`src/rtl/audio_level_meter_if.sv`:
```
// Sample-stream and level-report signals between the audio source, the meter
// and the PicoBlaze controller.
interface audio_level_meter_if;
    logic signed [15:0] sample_in;
    logic               sample_valid;
    logic               meter_en;
    logic        [7:0]  level_out;
    logic               level_irq;
    logic               clip_flag;

    modport master (
        output sample_in, sample_valid, meter_en,
        input  level_out, level_irq, clip_flag
    );

    modport slave (
        input  sample_in, sample_valid, meter_en,
        output level_out, level_irq, clip_flag
    );
endinterface

```
`src/rtl/audio_level_meter.sv`:
```
// Windowed peak/clip meter feeding the volume controller.
// Optional peak-hold with decay is enabled by defining PEAK_DECAY_EN.
module audio_level_meter #(
    parameter int WINDOW_SAMPLES = 1024,
    parameter int CLIP_THRESH    = 32000,
    parameter int DECAY_STEP     = 4
) (
    input  logic                clk,
    input  logic                reset_n,
    audio_level_meter_if.slave  bus
);

    localparam logic [15:0] LAST_CNT = 16'(WINDOW_SAMPLES - 1);
    localparam logic [14:0] CLIP_LIM = 15'(CLIP_THRESH);

    // Magnitude of a two's-complement sample; -32768 clamps to full scale.
    function automatic logic [14:0] abs_sat(input logic signed [15:0] s);
        if (s[15] && (s[14:0] == 15'd0)) return 15'h7FFF;
        else if (s[15])                  return 15'(-s);
        else                             return s[14:0];
    endfunction

    function automatic logic [7:0] decay_sat(input logic [7:0] lvl);
        logic [8:0] step;
        step = 9'(DECAY_STEP);
        if ({1'b0, lvl} >= step) return lvl - step[7:0];
        else                     return 8'd0;
    endfunction

    logic               accept;
    logic        [15:0] win_cnt_q, win_cnt_d;
    logic               vld_p1_q, vld_p1_d;
    logic        [14:0] mag_p1_q, mag_p1_d;
    logic               last_p1_q, last_p1_d;
    logic               clip_p1_q, clip_p1_d;
    logic        [14:0] peak_q, peak_d;
    logic               clip_acc_q, clip_acc_d;
    logic        [14:0] pk;
    logic               cl;
    logic               vld_p2_q, vld_p2_d;
    logic        [7:0]  level_p2_q, level_p2_d;
    logic               clip_p2_q, clip_p2_d;
    logic        [7:0]  level_out_q, level_out_d;
    logic               level_irq_q, level_irq_d;
    logic               clip_flag_q, clip_flag_d;

    // ---- stage 1: accept, magnitude, window position ----
    always_comb begin
        accept    = bus.sample_valid & bus.meter_en;
        win_cnt_d = win_cnt_q;
        vld_p1_d  = accept;
        mag_p1_d  = mag_p1_q;
        last_p1_d = last_p1_q;
        clip_p1_d = clip_p1_q;
        if (accept) begin
            win_cnt_d = (win_cnt_q == LAST_CNT) ? 16'd0 : win_cnt_q + 16'd1;
            mag_p1_d  = abs_sat(bus.sample_in);
            last_p1_d = (win_cnt_q == LAST_CNT);
            clip_p1_d = (abs_sat(bus.sample_in) >= CLIP_LIM);
        end
    end

    // ---- stage 2: peak/clip accumulation and window close ----
    always_comb begin
        pk         = (mag_p1_q > peak_q) ? mag_p1_q : peak_q;
        cl         = clip_acc_q | clip_p1_q;
        peak_d     = peak_q;
        clip_acc_d = clip_acc_q;
        vld_p2_d   = 1'b0;
        level_p2_d = level_p2_q;
        clip_p2_d  = clip_p2_q;
        if (vld_p1_q) begin
            if (last_p1_q) begin
                // Closing sample is folded in; the accumulators restart clean.
                vld_p2_d   = 1'b1;
                level_p2_d = pk[14:7];
                clip_p2_d  = cl;
                peak_d     = 15'd0;
                clip_acc_d = 1'b0;
            end else begin
                peak_d     = pk;
                clip_acc_d = cl;
            end
        end
    end

    // ---- output stage: level/clip update and interrupt pulse ----
    always_comb begin
        level_out_d = level_out_q;
        clip_flag_d = clip_flag_q;
        level_irq_d = vld_p2_q;
        if (vld_p2_q) begin
`ifdef PEAK_DECAY_EN
            level_out_d = (level_p2_q > decay_sat(level_out_q)) ? level_p2_q
                                                                 : decay_sat(level_out_q);
`else
            level_out_d = level_p2_q;
`endif
            clip_flag_d = clip_p2_q;
        end
    end

    always_ff @(posedge clk or negedge reset_n) begin
        if (!reset_n) begin
            win_cnt_q   <= 16'd0;
            vld_p1_q    <= 1'b0;
            peak_q      <= 15'd0;
            clip_acc_q  <= 1'b0;
            vld_p2_q    <= 1'b0;
            level_out_q <= 8'd0;
            level_irq_q <= 1'b0;
            clip_flag_q <= 1'b0;
        end else begin
            win_cnt_q   <= win_cnt_d;
            vld_p1_q    <= vld_p1_d;
            peak_q      <= peak_d;
            clip_acc_q  <= clip_acc_d;
            vld_p2_q    <= vld_p2_d;
            level_out_q <= level_out_d;
            level_irq_q <= level_irq_d;
            clip_flag_q <= clip_flag_d;
        end
    end

    // Data-only pipeline registers; only consumed when their valid is set.
    always_ff @(posedge clk) begin
        mag_p1_q   <= mag_p1_d;
        last_p1_q  <= last_p1_d;
        clip_p1_q  <= clip_p1_d;
        level_p2_q <= level_p2_d;
        clip_p2_q  <= clip_p2_d;
    end

    assign bus.level_out = level_out_q;
    assign bus.level_irq = level_irq_q;
    assign bus.clip_flag = clip_flag_q;

endmodule

```
`src/flat_wrapper.sv`:
```
// flat-port wrapper written by rule: the top's interface ports become plain ports
module audio_level_meter_flat 
#(
    parameter int WINDOW_SAMPLES = 1024,
    parameter int CLIP_THRESH    = 32000,
    parameter int DECAY_STEP     = 4
)
  (clk, reset_n, bus_sample_in, bus_sample_valid, bus_meter_en, bus_level_out, bus_level_irq, bus_clip_flag);
  audio_level_meter_if bus_i ();
  input  logic clk;
  input  logic reset_n;
  input wire logic [$bits(bus_i.sample_in)-1:0] bus_sample_in;
  input wire logic [$bits(bus_i.sample_valid)-1:0] bus_sample_valid;
  input wire logic [$bits(bus_i.meter_en)-1:0] bus_meter_en;
  output wire logic [$bits(bus_i.level_out)-1:0] bus_level_out;
  output wire logic [$bits(bus_i.level_irq)-1:0] bus_level_irq;
  output wire logic [$bits(bus_i.clip_flag)-1:0] bus_clip_flag;
  assign bus_i.sample_in = bus_sample_in;
  assign bus_i.sample_valid = bus_sample_valid;
  assign bus_i.meter_en = bus_meter_en;
  assign bus_level_out = bus_i.level_out;
  assign bus_level_irq = bus_i.level_irq;
  assign bus_clip_flag = bus_i.clip_flag;
  audio_level_meter #(.WINDOW_SAMPLES(WINDOW_SAMPLES), .CLIP_THRESH(CLIP_THRESH), .DECAY_STEP(DECAY_STEP)) u_core (.clk(clk), .reset_n(reset_n), .bus(bus_i));
endmodule
```
`config.mk`:
```
export PLATFORM = asap7
export DESIGN_NAME = audio_level_meter_flat
export DESIGN_NICKNAME = d
export VERILOG_FILES = /design/src/rtl/audio_level_meter_if.sv /design/src/rtl/audio_level_meter.sv /design/src/flat_wrapper.sv
export SDC_FILE = /design/constraint.sdc
export NUM_CORES = 1
export LEC_CHECK = 0
export BUFFER_PORTS_ARGS = -buffer_cell BUFx2_ASAP7_75t_R
export CORE_MARGIN = 1
export CORE_UTILIZATION = 60
export CORNER = TC
export CTS_CLUSTER_SIZE = 28
export DETAILED_ROUTE_END_ITERATION = 6
export PLACE_DENSITY = 0.86
export SLEW_MARGIN = 20
export SYNTH_ARGS = -nofsm -noshare
export SYNTH_HDL_FRONTEND = slang
export SYNTH_SLANG_ARGS = --single-unit
```
`constraint.sdc`:
```
# times in ps, capacitances in fF
create_clock -name clk -period 490 [get_ports clk]
set_input_delay 24.5 -clock clk [delete_from_list [all_inputs] [get_ports clk]]
set_output_delay 24.5 -clock clk [all_outputs]
set_load 2 [all_outputs]
```
`asap7_excerpts/config.mk`:
```
# From asap7/config.mk (excerpt)
# A value set with ?= is a default, which the design's own settings replace.
export DONT_USE_CELLS          = *x1p*_ASAP7* *xp*_ASAP7*
export DONT_USE_CELLS          += SDF* ICG*
export MIN_ROUTING_LAYER       ?= M2
export MIN_CLK_ROUTING_LAYER   ?= M4
export MAX_ROUTING_LAYER       ?= M7
```
`asap7_excerpts/tech.lef`:
```
# From asap7/lef/asap7_tech_1x_201209.lef (excerpt)
LAYER M2
  TYPE ROUTING ;
  DIRECTION HORIZONTAL ;
  WIDTH 0.018 ;
  PITCH 0.045 0.036 ;
END M2
LAYER M3
  TYPE ROUTING ;
  DIRECTION VERTICAL ;
  PITCH 0.036 ;
  WIDTH 0.018 ;
END M3
LAYER M4
  TYPE ROUTING ;
  DIRECTION HORIZONTAL ;
  PITCH 0.048 ;
  WIDTH 0.024 ;
END M4
LAYER M5
  TYPE ROUTING ;
  DIRECTION VERTICAL ;
  PITCH 0.048 ;
  WIDTH 0.024 ;
END M5
LAYER M6
  TYPE ROUTING ;
  DIRECTION HORIZONTAL ;
  PITCH 0.064 ;
  WIDTH 0.032 ;
END M6
LAYER M7
  TYPE ROUTING ;
  DIRECTION VERTICAL ;
  PITCH 0.064 ;
  WIDTH 0.032 ;
  TYPE ROUTING ;
  DIRECTION VERTICAL ;
END M7
# From asap7/lef/asap7sc7p5t_28_R_1x_220121a.lef (excerpt)
SITE asap7sc7p5t
  CLASS CORE ;
  SIZE 0.054 BY 0.270 ;
END asap7sc7p5t
```
`asap7_excerpts/setRC.tcl`:
```
# From asap7/setRC.tcl (excerpt)
# kohm/um and fF/um, for estimates until the routed wires are extracted.
set_layer_rc -layer M2 -resistance 4.62311E-02 -capacitance 1.84542E-01
set_layer_rc -layer M3 -resistance 3.63251E-02 -capacitance 1.53955E-01
set_layer_rc -layer M4 -resistance 2.03083E-02 -capacitance 1.89434E-01
set_layer_rc -layer M5 -resistance 1.93005E-02 -capacitance 1.71593E-01
set_layer_rc -layer M6 -resistance 1.18619E-02 -capacitance 1.76146E-01
set_layer_rc -layer M7 -resistance 1.25311E-02 -capacitance 1.47030E-01
set_wire_rc -signal -resistance 3.23151E-02 -capacitance 1.73323E-01
set_wire_rc -clock -resistance 5.13971E-02 -capacitance 1.44549E-01
```
`asap7_excerpts/cells.lib`:
```
/* Excerpt of the cell library that the flow read, with its values unchanged. Cells: for some kinds
   of gate, the type with the most instances after synthesis (run 1). Some cells of the worst setup
   path after layout (run 1) are included. Some of that path's arcs have their delay table, with
   only the index points near the path's slews and loads. Of an arc's conditions, only those that
   set its delay on the path are kept. All files have the units and conditions of the first. Other
   cells, attributes and tables are omitted. */
/* asap7/lib/NLDM/asap7sc7p5t_INVBUF_RVT_TT_nldm_220122.lib.gz */
library (asap7sc7p5t_INVBUF_RVT_TT_nldm_211120) {
  delay_model : table_lookup;
  capacitive_load_unit (1,ff);
  leakage_power_unit : "1pW";
  time_unit : "1ps";
  voltage_unit : "1V";
  input_threshold_pct_fall : 50;
  input_threshold_pct_rise : 50;
  nom_temperature : 25;
  nom_voltage : 0.7;
  output_threshold_pct_fall : 50;
  output_threshold_pct_rise : 50;
  slew_lower_threshold_pct_fall : 10;
  slew_lower_threshold_pct_rise : 10;
  slew_upper_threshold_pct_fall : 90;
  slew_upper_threshold_pct_rise : 90;
  operating_conditions (PVT_0P7V_25C) {
    process : 1;
    temperature : 25;
    voltage : 0.7;
  }
  lu_table_template (delay_template_7x7_x1) {
    variable_1 : input_net_transition;
    variable_2 : total_output_net_capacitance;
  }
  cell (BUFx3_ASAP7_75t_R) {
    area : 0.08748;
    pin (Y) {
      direction : output;
      function : "A";
      max_capacitance : 92.16;
      timing () {
        related_pin : "A";
        timing_sense : positive_unate;
        timing_type : combinational;
        cell_rise (delay_template_7x7_x1) {
          index_1 ("80, 160, 320");
          index_2 ("5.76, 11.52, 23.04");
          values ( \
            "39.5581, 47.4627, 62.842", \
            "49.3642, 57.2867, 72.6131", \
            "62.0785, 70.2437, 85.4655" \
          );
        }
      }
    }
    pin (A) {
      direction : input;
      capacitance : 0.62959;
    }
  }
  cell (INVx1_ASAP7_75t_R) {
    area : 0.04374;
    leakage_power () {
      value : 51.1588;
    }
    pin (Y) {
      direction : output;
      function : "!A";
      max_capacitance : 46.08;
    }
    pin (A) {
      direction : input;
      capacitance : 0.619928;
    }
  }
}
/* asap7/lib/NLDM/asap7sc7p5t_OA_RVT_TT_nldm_211120.lib.gz */
library (asap7sc7p5t_OA_RVT_TT_nldm_211120) {
  lu_table_template (delay_template_7x7_x1) {
    variable_1 : input_net_transition;
    variable_2 : total_output_net_capacitance;
  }
  cell (OA211x2_ASAP7_75t_R) {
    area : 0.11664;
    leakage_power () {
      value : 158.446;
    }
    pin (Y) {
      direction : output;
      function : "(A1 * B * C) + (A2 * B * C)";
      max_capacitance : 92.16;
      timing () {
        related_pin : "B";
        timing_sense : positive_unate;
        timing_type : combinational;
        when : "(A1 * !A2 * C)";
        cell_fall (delay_template_7x7_x1) {
          index_1 ("5, 10, 20");
          index_2 ("11.52, 23.04, 46.08");
          values ( \
            "56.333, 75.9934, 113.838", \
            "58.0509, 77.7119, 115.555", \
            "61.4356, 81.1039, 118.95" \
          );
        }
      }
    }
    pin (A1) {
      direction : input;
      capacitance : 0.488092;
    }
    pin (A2) {
      direction : input;
      capacitance : 0.516908;
    }
    pin (B) {
      direction : input;
      capacitance : 0.393812;
    }
    pin (C) {
      direction : input;
      capacitance : 0.404454;
    }
  }
}
/* asap7/lib/NLDM/asap7sc7p5t_SEQ_RVT_TT_nldm_220123.lib */
library (asap7sc7p5t_SEQ_RVT_TT_nldm_220123) {
  lu_table_template (delay_template_7x7) {
    variable_1 : input_net_transition;
    variable_2 : total_output_net_capacitance;
  }
  cell (DFFASRHQNx1_ASAP7_75t_R) {
    area : 0.37908;
    leakage_power () {
      value : 288.555;
    }
    pin (QN) {
      direction : output;
      function : "IQN";
      max_capacitance : 46.08;
    }
    pin (CLK) {
      direction : input;
      capacitance : 0.462899;
    }
    pin (D) {
      direction : input;
      capacitance : 0.561679;
    }
    pin (RESETN) {
      direction : input;
      capacitance : 0.73979;
    }
    pin (SETN) {
      direction : input;
      capacitance : 1.07945;
    }
    ff (IQN,IQNN) {
      clear : "!SETN";
      clocked_on : "CLK";
      next_state : "!D";
      preset : "!RESETN";
    }
  }
  cell (DFFHQNx1_ASAP7_75t_R) {
    area : 0.2916;
    pin (QN) {
      direction : output;
      function : "IQN";
      max_capacitance : 46.08;
      timing () {
        related_pin : "CLK";
        timing_sense : non_unate;
        timing_type : rising_edge;
        cell_fall (delay_template_7x7) {
          index_1 ("20, 40");
          index_2 ("1.44, 2.88, 5.76");
          values ( \
            "55.6394, 63.9543, 76.3841", \
            "61.2689, 69.5821, 82.014" \
          );
        }
      }
    }
    pin (CLK) {
      direction : input;
      capacitance : 0.474736;
    }
    pin (D) {
      direction : input;
      capacitance : 0.558822;
    }
    ff (IQN,IQNN) {
      clocked_on : "CLK";
      next_state : "!D";
    }
  }
}
/* asap7/lib/NLDM/asap7sc7p5t_SIMPLE_RVT_TT_nldm_211120.lib.gz */
library (asap7sc7p5t_SIMPLE_RVT_TT_nldm_211120) {
  lu_table_template (delay_template_7x7_x1) {
    variable_1 : input_net_transition;
    variable_2 : total_output_net_capacitance;
  }
  cell (AND3x1_ASAP7_75t_R) {
    area : 0.08748;
    leakage_power () {
      value : 100.76;
    }
    pin (Y) {
      direction : output;
      function : "(A * B * C)";
      max_capacitance : 46.08;
    }
    pin (A) {
      direction : input;
      capacitance : 0.589755;
    }
    pin (B) {
      direction : input;
      capacitance : 0.553015;
    }
    pin (C) {
      direction : input;
      capacitance : 0.55229;
    }
  }
  cell (NOR2x1_ASAP7_75t_R) {
    area : 0.08748;
    pin (Y) {
      direction : output;
      function : "(!A * !B)";
      max_capacitance : 46.08;
      timing () {
        related_pin : "B";
        timing_sense : negative_unate;
        timing_type : combinational;
        cell_rise (delay_template_7x7_x1) {
          index_1 ("40, 80, 160");
          index_2 ("5.76, 11.52");
          values ( \
            "39.4473, 61.8779", \
            "51.8688, 75.5422", \
            "68.0857, 99.8104" \
          );
        }
      }
    }
    pin (A) {
      direction : input;
      capacitance : 1.00136;
    }
    pin (B) {
      direction : input;
      capacitance : 1.01718;
    }
  }
  cell (OR4x1_ASAP7_75t_R) {
    area : 0.10206;
    pin (Y) {
      direction : output;
      function : "(A) + (B) + (C) + (D)";
      max_capacitance : 46.08;
      timing () {
        related_pin : "D";
        timing_sense : positive_unate;
        timing_type : combinational;
        cell_fall (delay_template_7x7_x1) {
          index_1 ("5, 10");
          index_2 ("1.44, 2.88");
          values ( \
            "40.7448, 47.3437", \
            "41.7428, 48.3407" \
          );
        }
      }
    }
    pin (A) {
      direction : input;
      capacitance : 0.596175;
    }
    pin (B) {
      direction : input;
      capacitance : 0.551855;
    }
    pin (C) {
      direction : input;
      capacitance : 0.547777;
    }
    pin (D) {
      direction : input;
      capacitance : 0.567232;
    }
  }
  cell (XOR2x2_ASAP7_75t_R) {
    area : 0.16038;
    pin (Y) {
      direction : output;
      function : "(A * !B) + (!A * B)";
      max_capacitance : 92.16;
      timing () {
        related_pin : "B";
        timing_sense : positive_unate;
        timing_type : combinational;
        when : "!A";
        cell_fall (delay_template_7x7_x1) {
          index_1 ("40, 80");
          index_2 ("1.44, 2.88");
          values ( \
            "35.2004, 38.8317", \
            "42.8682, 46.6986" \
          );
        }
      }
    }
    pin (A) {
      direction : input;
      capacitance : 0.920837;
    }
    pin (B) {
      direction : input;
      capacitance : 0.972031;
    }
  }
}
```
Word-level counts from Yosys, hierarchy flattened. Cells that the tools add are included.

$add $sub $neg: 2. Magnitude comparators: 2. Equality and inequality tests: 1. Mux-type cells: 9. Bitwise logic cells: 2. Reductions and logical operators: 5.

Operator list (count): $mux W15 (5); $add A16 B1 Y16 const B (1); $eq A16 B10 Y1 const B (1); $mux W16 (1); $ge A15 B15 Y1 const B (1); $gt A15 B15 Y1 (1); $logic_not A15 Y1 (1); $neg A15 Y15 (1); $reduce_and A2 Y1 (2); $mux W1 (3); $reduce_bool A2 Y1 (1); $and A1 B1 Y1 (1); $logic_and A1 B1 Y1 (1); $or A1 B1 Y1 (1).

Bits in registers: 70. Bits of input ports: 20.

Depth between registers and ports, before layout. Gate-level depths: netlist (run 1).

Word-level depth: 5. Gate-level depth with buffers: 9.

Worst setup path after synthesis (run 1). Ideal clock, no wire load.

Path kind: reg-to-reg. Start: reg u_core.mag_p1_q[12]. End: reg u_core.peak_q[11]. Setup time: 21.4 ps. Arrival: 339.0 ps. Required time: 468.6 ps. Setup slack: 129.6 ps. Stages on the path, launching flop included: 9. Path buffers: 2. Clock period less this slack: 360.4 ps. Path through: DFFHQNx1 -> XOR2x2 -> OR4x1 -> AO221x1 -> OA211x2 -> BUFx2 -> NOR2x1 -> BUFx2 -> AO221x1.

Longest elaborated chain between the ends: 3.

Ends and longest elaborated chain: start: declaration (line audio_level_meter.sv:33) `logic [14:0] mag_p1_q, mag_p1_d;`; start signal: assignment (line audio_level_meter.sv:127) `mag_p1_q <= mag_p1_d;`; $gt A15 B15 Y1 (line audio_level_meter.sv:65) `pk = (mag_p1_q > peak_q) ? mag_p1_q : peak_q;`; $mux W15 (line audio_level_meter.sv:65); $mux W15 (line audio_level_meter.sv:73) `if (last_p1_q) begin`; end signal: assignment (line audio_level_meter.sv:116) `peak_q <= peak_d;`; end: declaration (line audio_level_meter.sv:36) `logic [14:0] peak_q, peak_d;`.

No other way between the ends. The select of a mux whose other input is x is not followed. A chain may end at the register's enable or synchronous reset.

Final worst setup path (run 1).
Start: reg u_core.mag_p1_q[12]. End: reg u_core.level_p2_q[0].

Longest elaborated chain between the ends: 2.

Ends and longest elaborated chain: $gt A15 B15 Y1 (line audio_level_meter.sv:65); $mux W15 (line audio_level_meter.sv:65); end signal: assignment (line audio_level_meter.sv:130) `level_p2_q <= level_p2_d;`; end: declaration (line audio_level_meter.sv:41) `logic [7:0] level_p2_q, level_p2_d;`.

No other way between the ends. The select of a mux whose other input is x is not followed.

Use of the excerpt's cells after synthesis (run 1).
Instances and area: INVx1 (count 50, total area 2.187 µm²); DFFASRHQNx1 (count 44, total area 16.680 µm²); OA211x2 (count 27, total area 3.149 µm²); DFFHQNx1 (count 26, total area 7.582 µm²); AND3x1 (count 26, total area 2.274 µm²); XOR2x2 (count 19, total area 3.047 µm²); NOR2x1 (count 8, total area 0.700 µm²); OR4x1 (count 4, total area 0.408 µm²); BUFx3 (count 1, total area 0.087 µm²); other types (25) (count 184, total area 20.937 µm²); total (count 389, total area 57.052 µm²).

Cell delays on the worst setup path of the routed design (run 1). Loads are pin plus wire capacitance. Wire resistance can move a delay away from a plain table lookup.

Path kind: reg-to-reg. Clock arrival at the launching flip-flop: 65.0 ps.

Arcs: DFFHQNx1 (pins CLK -> QN, edge in and out rise -> fall, wire delay to the input 0.0 ps, slew at the input 36.0 ps, fanout 6, output load 4.81 fF, arc delay 76.6 ps, output arrival 141.6 ps); XOR2x2 (pins B -> Y, edge in and out fall -> fall, wire delay to the input 0.2 ps, slew at the input 49.8 ps, fanout 1, output load 0.63 fF, arc delay 35.0 ps, output arrival 176.8 ps); OR4x1 (pins D -> Y, edge in and out fall -> fall, wire delay to the input 0.0 ps, slew at the input 9.7 ps, fanout 3, output load 2.40 fF, arc delay 46.0 ps, output arrival 222.8 ps); AO221x1 (pins C -> Y, edge in and out fall -> fall, wire delay to the input 0.2 ps, slew at the input 26.4 ps, fanout 2, output load 1.29 fF, arc delay 37.4 ps, output arrival 260.4 ps); OA211x2 (pins B -> Y, edge in and out fall -> fall, wire delay to the input 0.1 ps, slew at the input 16.4 ps, fanout 25, output load 19.18 fF, arc delay 71.9 ps, output arrival 332.4 ps); NOR2x1 (pins B -> Y, edge in and out fall -> rise, wire delay to the input 1.2 ps, slew at the input 79.2 ps, fanout 12, output load 8.63 fF, arc delay 63.0 ps, output arrival 396.6 ps); BUFx3 (pins A -> Y, edge in and out rise -> rise, wire delay to the input 0.8 ps, slew at the input 91.4 ps, fanout 7, output load 7.22 fF, arc delay 42.7 ps, output arrival 440.1 ps); AOI221x1 (pins B1 -> Y, edge in and out rise -> fall, wire delay to the input 0.7 ps, slew at the input 27.7 ps, fanout 1, output load 0.85 fF, arc delay 20.6 ps, output arrival 461.4 ps).

Arrival: 461.5 ps. Required time: 549.2 ps. Setup slack: 87.7 ps.

==> results.json, run 1 <==
{
  "status": "finished, final reports clean",
  "synthSimpleGateAreaFrac_pct": 17.4,
  "final_cells": 541,
  "gp_congestion": 0.552,
  "die_h_um": 11.8,
  "cpMaxStageDelayCell": "DFFHQNx1",
  "cts.sinks": 70,
  "setup_viol": 0,
  "die_area_um2": 138,
  "hold-worst-slack_ps": 3.24,
  "synth_top_cell_by_area": "DFFASRHQNx1",
  "synth_common_cells": "INVx1 (50), DFFASRHQNx1 (44), OA211x2 (27)",
  "stdcell_area_um2": 64.0,
  "crit_family": "compound AO/OA/AOI/OAI gates",
  "routed_wl_um": 910,
  "yosysTopAreaCellShare_pct": 29.2,
  "synth_comb_area_leader": "compound AO/OA/AOI/OAI gates",
  "n_antenna_cell": 0,
  "finalSetupTns_ps": 0,
  "critical-path-max-stage-delay_ps": 77,
  "synthXorXnorAreaFrac_pct": 9.56,
  "drc": 0,
  "fin_util_pct": 69.7,
  "path_buf_inv": 1,
  "max-vdd-ir-drop_v": 0.00222,
  "portBuffers": 29,
  "crit_required_ps": 549,
  "synth_flop_cell": "DFFASRHQNx1",
  "track_usage_pct": 8.52,
  "syn_inst": 389,
  "cp-end-kind": "register",
  "cts_buffer_depth": 2,
  "synthTopCellsByArea": "DFFASRHQNx1 (29%), DFFHQNx1 (13%), OA211x2 (5.5%)",
  "cp_max_fo": 25,
  "first_pass_iters": 4,
  "placed_area_um2": 61.8,
  "critPathArrivalTime_ps": 461,
  "fin_skew_ps": 7.13,
  "syn_avg_cell_area_um2": 0.147,
  "ff2ff_setup_slack_ps": 88,
  "synthToLayoutAreaGrowth_pct": 12.3,
  "leakage_nw": 45.9,
  "period_minus_slack_ps": 402,
  "p_per_area_nw_per_um2": 6760,
  "routedWlPerCell_um": 1.68,
  "clkSlewWorstSetupHoldPaths_ps": 36,
  "synthArstFlopShare_pct": 62.9,
  "layout.nets": 486,
  "viasPerCell": 7.06,
  "yosysSeqAreaShare_pct": 42.5,
  "drtAntennaViolNets": 0,
  "grt_pass1_vias": 3443,
  "cts_made_buffers": 9,
  "num_rows": 35,
  "placed_cells_incl_taps": 514,
  "worst_pin_slew_ps": 193,
  "fin_crit_sh_pct": 82.1,
  "yosys.area_share.adder_pct": 0.460,
  "synth_compound_area_share_pct": 23.2,
  "fmax_mhz": 2490,
  "cp_cell_sequence": "XOR2x2 -> OR4x1 -> AO221x1 -> OA211x2 -> NOR2x1 -> BUFx3 -> AOI221x1",
  "io_pins": 30,
  "insertion_delay_ps": 66,
  "grt_setup_unrepaired": "no",
  "drive_above_1_share_pct": 36.5,
  "synth.cell_area_um2": 57.1,
  "clock-root-buffer": "BUFx2",
  "core_area_um2": 91.9,
  "drv_slew": 0,
  "htreeDepth": 3,
  "die_x_um": 11.8,
  "synth_cell_types": 34,
  "relSlewSlack_pct": 39.6,
  "worst-setup-path-type": "reg -> reg",
  "grt_max_degree": 45,
  "grt_pass1_wl_um": 1560,
  "cts_tree": "built",
  "drt_iter0_markers": 106,
  "ys_seq_elements": 70,
  "overflow": 0,
  "post_cts.repair.setup_buffers": 0,
  "hpwl_um": 662,
  "start_util_pct": 62.1,
  "hp-class": "in -> reg",
  "startpoint_type": "register",
  "hold_viol": 0,
  "vias": 3819,
  "maxCapViolations": 0,
  "synth_warnings": 1,
  "synth.most_common_cell": "INVx1"
}
layout make-up:
cell class                      instances  area [um^2]
Clock inverter                          4        0.365
Sequential cell                        70         24.3
Fill cell                             449         27.8
Clock buffer                           12         1.05
Tie cell                               44         1.92
Tap cell                               70         2.04
Timing Repair Buffer                   45         3.35
Multi-Input combinational cell        246         28.9
Inverter                               50         2.19
tightest hold or removal path: cells and delay by family:
kind            cells  cell delay [ps]
compound gates      3               40
buf+inv             1               20
state kept, by name (all words and copies together) (netlist names):
| signal | cells |
|---|---|
| u_core.clip_p1_q | 1 |
| u_core.bus.level_irq | 1 |
| u_core.vld_p1_q | 1 |
| u_core.bus.level_out | 8 |
| u_core.clip_acc_q | 1 |
| u_core.level_p2_q | 8 |
| u_core.peak_q | 15 |
| u_core.bus.clip_flag | 1 |
| u_core.clip_p2_q | 1 |
| u_core.level_irq_d | 1 |
| u_core.mag_p1_q | 15 |
| u_core.last_p1_q | 1 |
| u_core.win_cnt_q | 16 |
layout by cell type, fill, tap and decap left out:
master	n
INVx5	1
DFFHQNx1	26
AO22x1	2
BUFx10	1
AO221x1	14
OAI21x1	3
NAND3x1	1
BUFx2	50
MAJx2	2
NOR2x1	8
BUFx4f	1
AND3x1	26
AOI22x1	11
INVx4	3
OA21x2	20
AND2x2	18
XNOR2x2	15
AND4x1	2
XOR2x2	19
TIEHIx1	44
OA211x2	27
OR2x2	6
BUFx3	5
NAND2x1	13
AO21x1	6
OAI22x1	2
OR4x1	4
NOR3x1	4
OR3x1	17
AOI221x1	7
AOI21x1	8
OR5x1	7
OA22x2	2
AO32x2	1
DFFASRHQNx1	44
INVx1	50
OA222x2	1
timing repair:
action,4_1_cts,5_1_grt
gates resized for setup,0,0
hold buffers,10,1
endpoints found under the hold margin,53,1
stage by stage:
step	setup slack, ps	total power [mW]
2_1_floorplan	130	0.318
3_3_place_gp	111	0.336
3_5_place_dp	103	0.338
4_1_cts	94.5	0.433
5_1_grt	76.7	0.446
6_report	87.7	0.433
power by group:
| group | internal [mW] | leakage, nW | switching [mW] |
|---|---|---|---|
| Clock | 0.0367 | 1.56 | 0.0620 |
| Combinational | 0.0569 | 30.1 | 0.0431 |
| Sequential | 0.202 | 14.2 | 0.0317 |
| Total | 0.296 | 45.9 | 0.137 |
worst paths after layout:
path,from,end,depth (start not counted)
min in group asynchronous,reset_n,u_core.win_cnt_q[4],2
max in group asynchronous,reset_n,u_core.peak_q[8],2
worst max register to register,u_core.mag_p1_q[12],u_core.level_p2_q[0],7
worst min-delay path,bus_sample_in[1],u_core.mag_p1_q[1],4
worst max-delay path,u_core.mag_p1_q[12],u_core.level_p2_q[0],7
worst min register to register,u_core.clip_p2_q,u_core.clip_p2_q,1
layer usage:
layer	track usage, %	wire, um	up-vias
M3	16.8	459	249
M7	0	0	-
M1	-	-	1485
M2	19.3	322	2055
M4	2.72	104	30
M5	3.06	23	0
M6	0	0	0
kinds of logic after synthesis:
family | count (synthesis)
compound gates | 104
buf+inv | 72
xor+xnor | 34
flops | 70
other cells | 1
simple gates | 106
fa+ha+maj | 2
No activity file was read; power rests on OpenSTA's default activity.
==> run 2, diff against run 1 <==
--- a/config.mk
+++ b/config.mk
@@ -5,6 +5,7 @@
 export SDC_FILE = /design/constraint.sdc
 export NUM_CORES = 1
 export LEC_CHECK = 0
+export ABC_AREA = 1
 export BUFFER_PORTS_ARGS = -buffer_cell BUFx2_ASAP7_75t_R
 export CORE_MARGIN = 1
 export CORE_UTILIZATION = 60
==> constraint.sdc (replaced) <==
# times in ps, capacitances in fF
create_clock -name clk -period 410 [get_ports clk]
set_input_delay 20.5 -clock clk [delete_from_list [all_inputs] [get_ports clk]]
set_output_delay 20.5 -clock clk [all_outputs]
set_load 2 [all_outputs]
==> run 2 against run 1 <==
Compared with the run above:
- the run now ends with hold timing unresolved
- sequential power grew 36%
- clock power increased by 44%
- fmax up 19%
- sequential share of layout area fell by 2.3 points
- largest power group is now combinational logic
- non-clock buffer count increased by 6
- worst setup slack got worse by 16 ps
- flip-flop and latch count stayed put
- register-to-register slack worse by 16 ps
- final cell count rose by 12%
- global-route usage down 0.28 points
- combinational power increased to 3.2 times the previous value
==> results.json, run 2 <==
{
  "status": "finished, violations left",
  "violations": "hold timing",
  "stdcell_area_um2": 68.2,
  "final_common_cell": "INVx1",
  "htreeDepth": 3,
  "grt_pass1_vias": 3576,
  "r2r-start": "u_core.peak_q[13]",
  "synth_compound_area_share_pct": 19.1,
  "synth.most_common_cell": "INVx1",
  "grt_setup_unrepaired": "no",
  "viasPerCell": 6.04,
  "p_int_mw": 0.473,
  "critical-path-max-stage-delay_ps": 81,
  "maxCapViolations": 0,
  "top_register": "u_core.win_cnt_q",
  "io_pins": 30,
  "routed_wl_um": 890,
  "worst_pin_slew_ps": 194,
  "cpMaxStageDelayCell": "DFFASRHQNx1",
  "fin_skew_ps": 7.24,
  "syn_inst": 433,
  "grt_pass1_wl_um": 1520,
  "fmax_mhz": 2950,
  "track_usage_pct": 8.23,
  "combinationalPowerShare_pct": 41.2,
  "start_util_pct": 61.7,
  "cp-end-kind": "register",
  "synth_top_cell_by_area": "DFFASRHQNx1",
  "die_h_um": 12.0,
  "drt_iter0_markers": 72,
  "num_rows": 36,
  "clkSlewWorstSetupHoldPaths_ps": 38,
  "period_minus_slack_ps": 338,
  "fill_cells": 457,
  "die_area_um2": 143,
  "hold-worst-slack_ps": -0.443,
  "synth_cell_types": 32,
  "yosysTopAreaCellShare_pct": 28.0,
  "cts_buffer_depth": 2,
  "synthXorXnorAreaFrac_pct": 8.13,
  "path_depth": 10,
  "synth_comb_area_leader": "simple AND/OR/NAND/NOR gates",
  "crit_required_ps": 452,
  "fin_crit_sh_pct": 82.6,
  "crit_path_start": "u_core.peak_q[13]",
  "layout.nets": 548,
  "top_regs": "u_core.win_cnt_q: 16 flops, u_core.mag_p1_q: 15 flops, u_core.peak_q: 15 flops",
  "n_antenna_cell": 0,
  "switching_power_mw": 0.308,
  "synth_flop_cell": "DFFASRHQNx1",
  "gp_congestion": 0.587,
  "setup_viol": 0,
  "clock-root-buffer": "BUFx2",
  "synthSimpleGateAreaFrac_pct": 25.5,
  "core_area_um2": 96.6,
  "yosysSeqAreaShare_pct": 40.7,
  "worst-setup-path-type": "reg -> reg",
  "synthToLayoutAreaGrowth_pct": 14.5,
  "cts_tree": "built",
  "die_x_um": 12.0,
  "critPathArrivalTime_ps": 381,
  "yosys.area_share.adder_pct": 0,
  "power_frac_seq_pct": 40.7,
  "vias": 3653,
  "cp_max_fo": 8,
  "max-vdd-ir-drop_v": 0.00465,
  "relSlewSlack_pct": 39.3,
  "hold_viol": 2,
  "ys_seq_elements": 70,
  "startpoint_type": "register",
  "swShare_pct": 39.4,
  "drv_slew": 0,
  "critPathMostFrequentCell": "NAND2x1",
  "synthTopCellsByArea": "DFFASRHQNx1 (28%), DFFHQNx1 (13%), NOR2x1 (7.5%)",
  "drive_above_1_share_pct": 26.5,
  "clock_power_share_pct": 18.2,
  "reg2reg_depth": 10,
  "cts.sinks": 70,
  "ff2ff_setup_slack_ps": 72,
  "synth_common_cells": "INVx1 (63), NOR2x1 (51), DFFASRHQNx1 (44)",
  "timing.rr.end": "u_core.peak_q[7]",
  "leakage_nw": 46.2,
  "synthArstFlopShare_pct": 62.9,
  "layout_common_cells": "INVx1 (63), BUFx2 (57), NOR2x1 (51), DFFASRHQNx1 (44), TIEHIx1 (44)",
  "grt_max_degree": 45,
  "cts_made_buffers": 9,
  "syn_avg_cell_area_um2": 0.138,
  "placed_area_um2": 65.1,
  "synth_warnings": 1,
  "largest_reg_flops": 16,
  "synth.cell_area_um2": 59.6,
  "first_pass_iters": 4,
  "drc": 0,
  "p_per_area_nw_per_um2": 11500,
  "insertion_delay_ps": 65,
  "portBuffers": 29,
  "drtAntennaViolNets": 0,
  "finalSetupTns_ps": 0,
  "cp_cell_sequence": "XOR2x2 -> NOR2x1 -> NAND2x1 -> OR2x2 -> NOR2x2 -> AOI21x1 -> BUFx3 -> NAND2x1 -> NAND2x1 -> OAI21x1",
  "hpwl_um": 679,
  "path_buf_inv": 1,
  "hp-class": "in -> async",
  "routedWlPerCell_um": 1.47,
  "crit_family": "simple AND/OR/NAND/NOR gates",
  "overflow": 0
}
-- run 2: cell types whose count changed after synthesis, sizes merged, moves of 23 or more --
cell / before / now
NAND2: 13 / 52
OA211: 27 / 2
AND3: 26 / 3
AO21: 6 / 29
OAI21: 3 / 33
NOR2: 8 / 54
-- run 2: cells by family after synthesis --
kind of cell	after synthesis
AO/OA/AOI/OAI	102
XOR/XNOR	30
buffers and inverters	76
flip-flops	70
other	1
AND/OR/NAND/NOR	154
-- run 2: timing repair --
item,4_1_cts,5_1_grt
endpoints found under the hold margin,54,5
resized for setup,0,0
setup buffers,0,0
hold buffers,13,5
-- run 2: routing by layer --
layer | global-route usage, % | vias to the layer above | routed length, um
M5 | 2.50 | 2 | 19
M1 | - | 1513 | -
M4 | 2.39 | 16 | 69
M3 | 17.2 | 142 | 459
M6 | 0 | 0 | 3
M2 | 18.1 | 1980 | 339
M7 | 0 | - | 0
-- run 2: through the flow --
step                cells  hold WS [ps]  power, mW  setup slack [ps]  util [%]
detailed placement    571          48.3      0.644              79.5      67.4
global placement      571          47.5      0.637              85.2      67.4
floorplan             476        -0.663      0.608              84.8         -
global route          605         0.965      0.809              60.9      70.6
finish                605        -0.443      0.781              71.5      70.6
CTS                   600         0.388      0.783              74.0      70.2
-- run 2: worst max path at each step --
stage	end	slack, ps
2_1_floorplan	u_core.peak_q[2]	85
3_3_place_gp	u_core.peak_q[7]	85
3_5_place_dp	u_core.peak_q[7]	80
4_1_cts	u_core.peak_q[7]	74
5_1_grt	u_core.peak_q[13]	61
6_report	u_core.peak_q[7]	72
-- run 2: power groups by stage --
stage	registers, mW	logic [mW]	clock network (mW)
4_1_cts	0.318	0.322	0.143
3_5_place_dp	0.325	0.319	0
3_3_place_gp	0.323	0.314	0
2_1_floorplan	0.318	0.291	0
6_report	0.318	0.322	0.142
5_1_grt	0.322	0.338	0.149
-- run 2: final cells by class --
type | instances | area (um^2) | area share [%]
inverter | 66 | 2.93 | 4.30
tie | 44 | 1.92 | 2.82
multi-input combinational | 286 | 31.4 | 46.1
timing repair buffer | 51 | 3.78 | 5.54
tap | 72 | 2.10 | 3.08
sequential | 70 | 24.3 | 35.6
clock buffer | 15 | 1.72 | 2.52
clock inverter | 1 | 0.0729 | 0.107
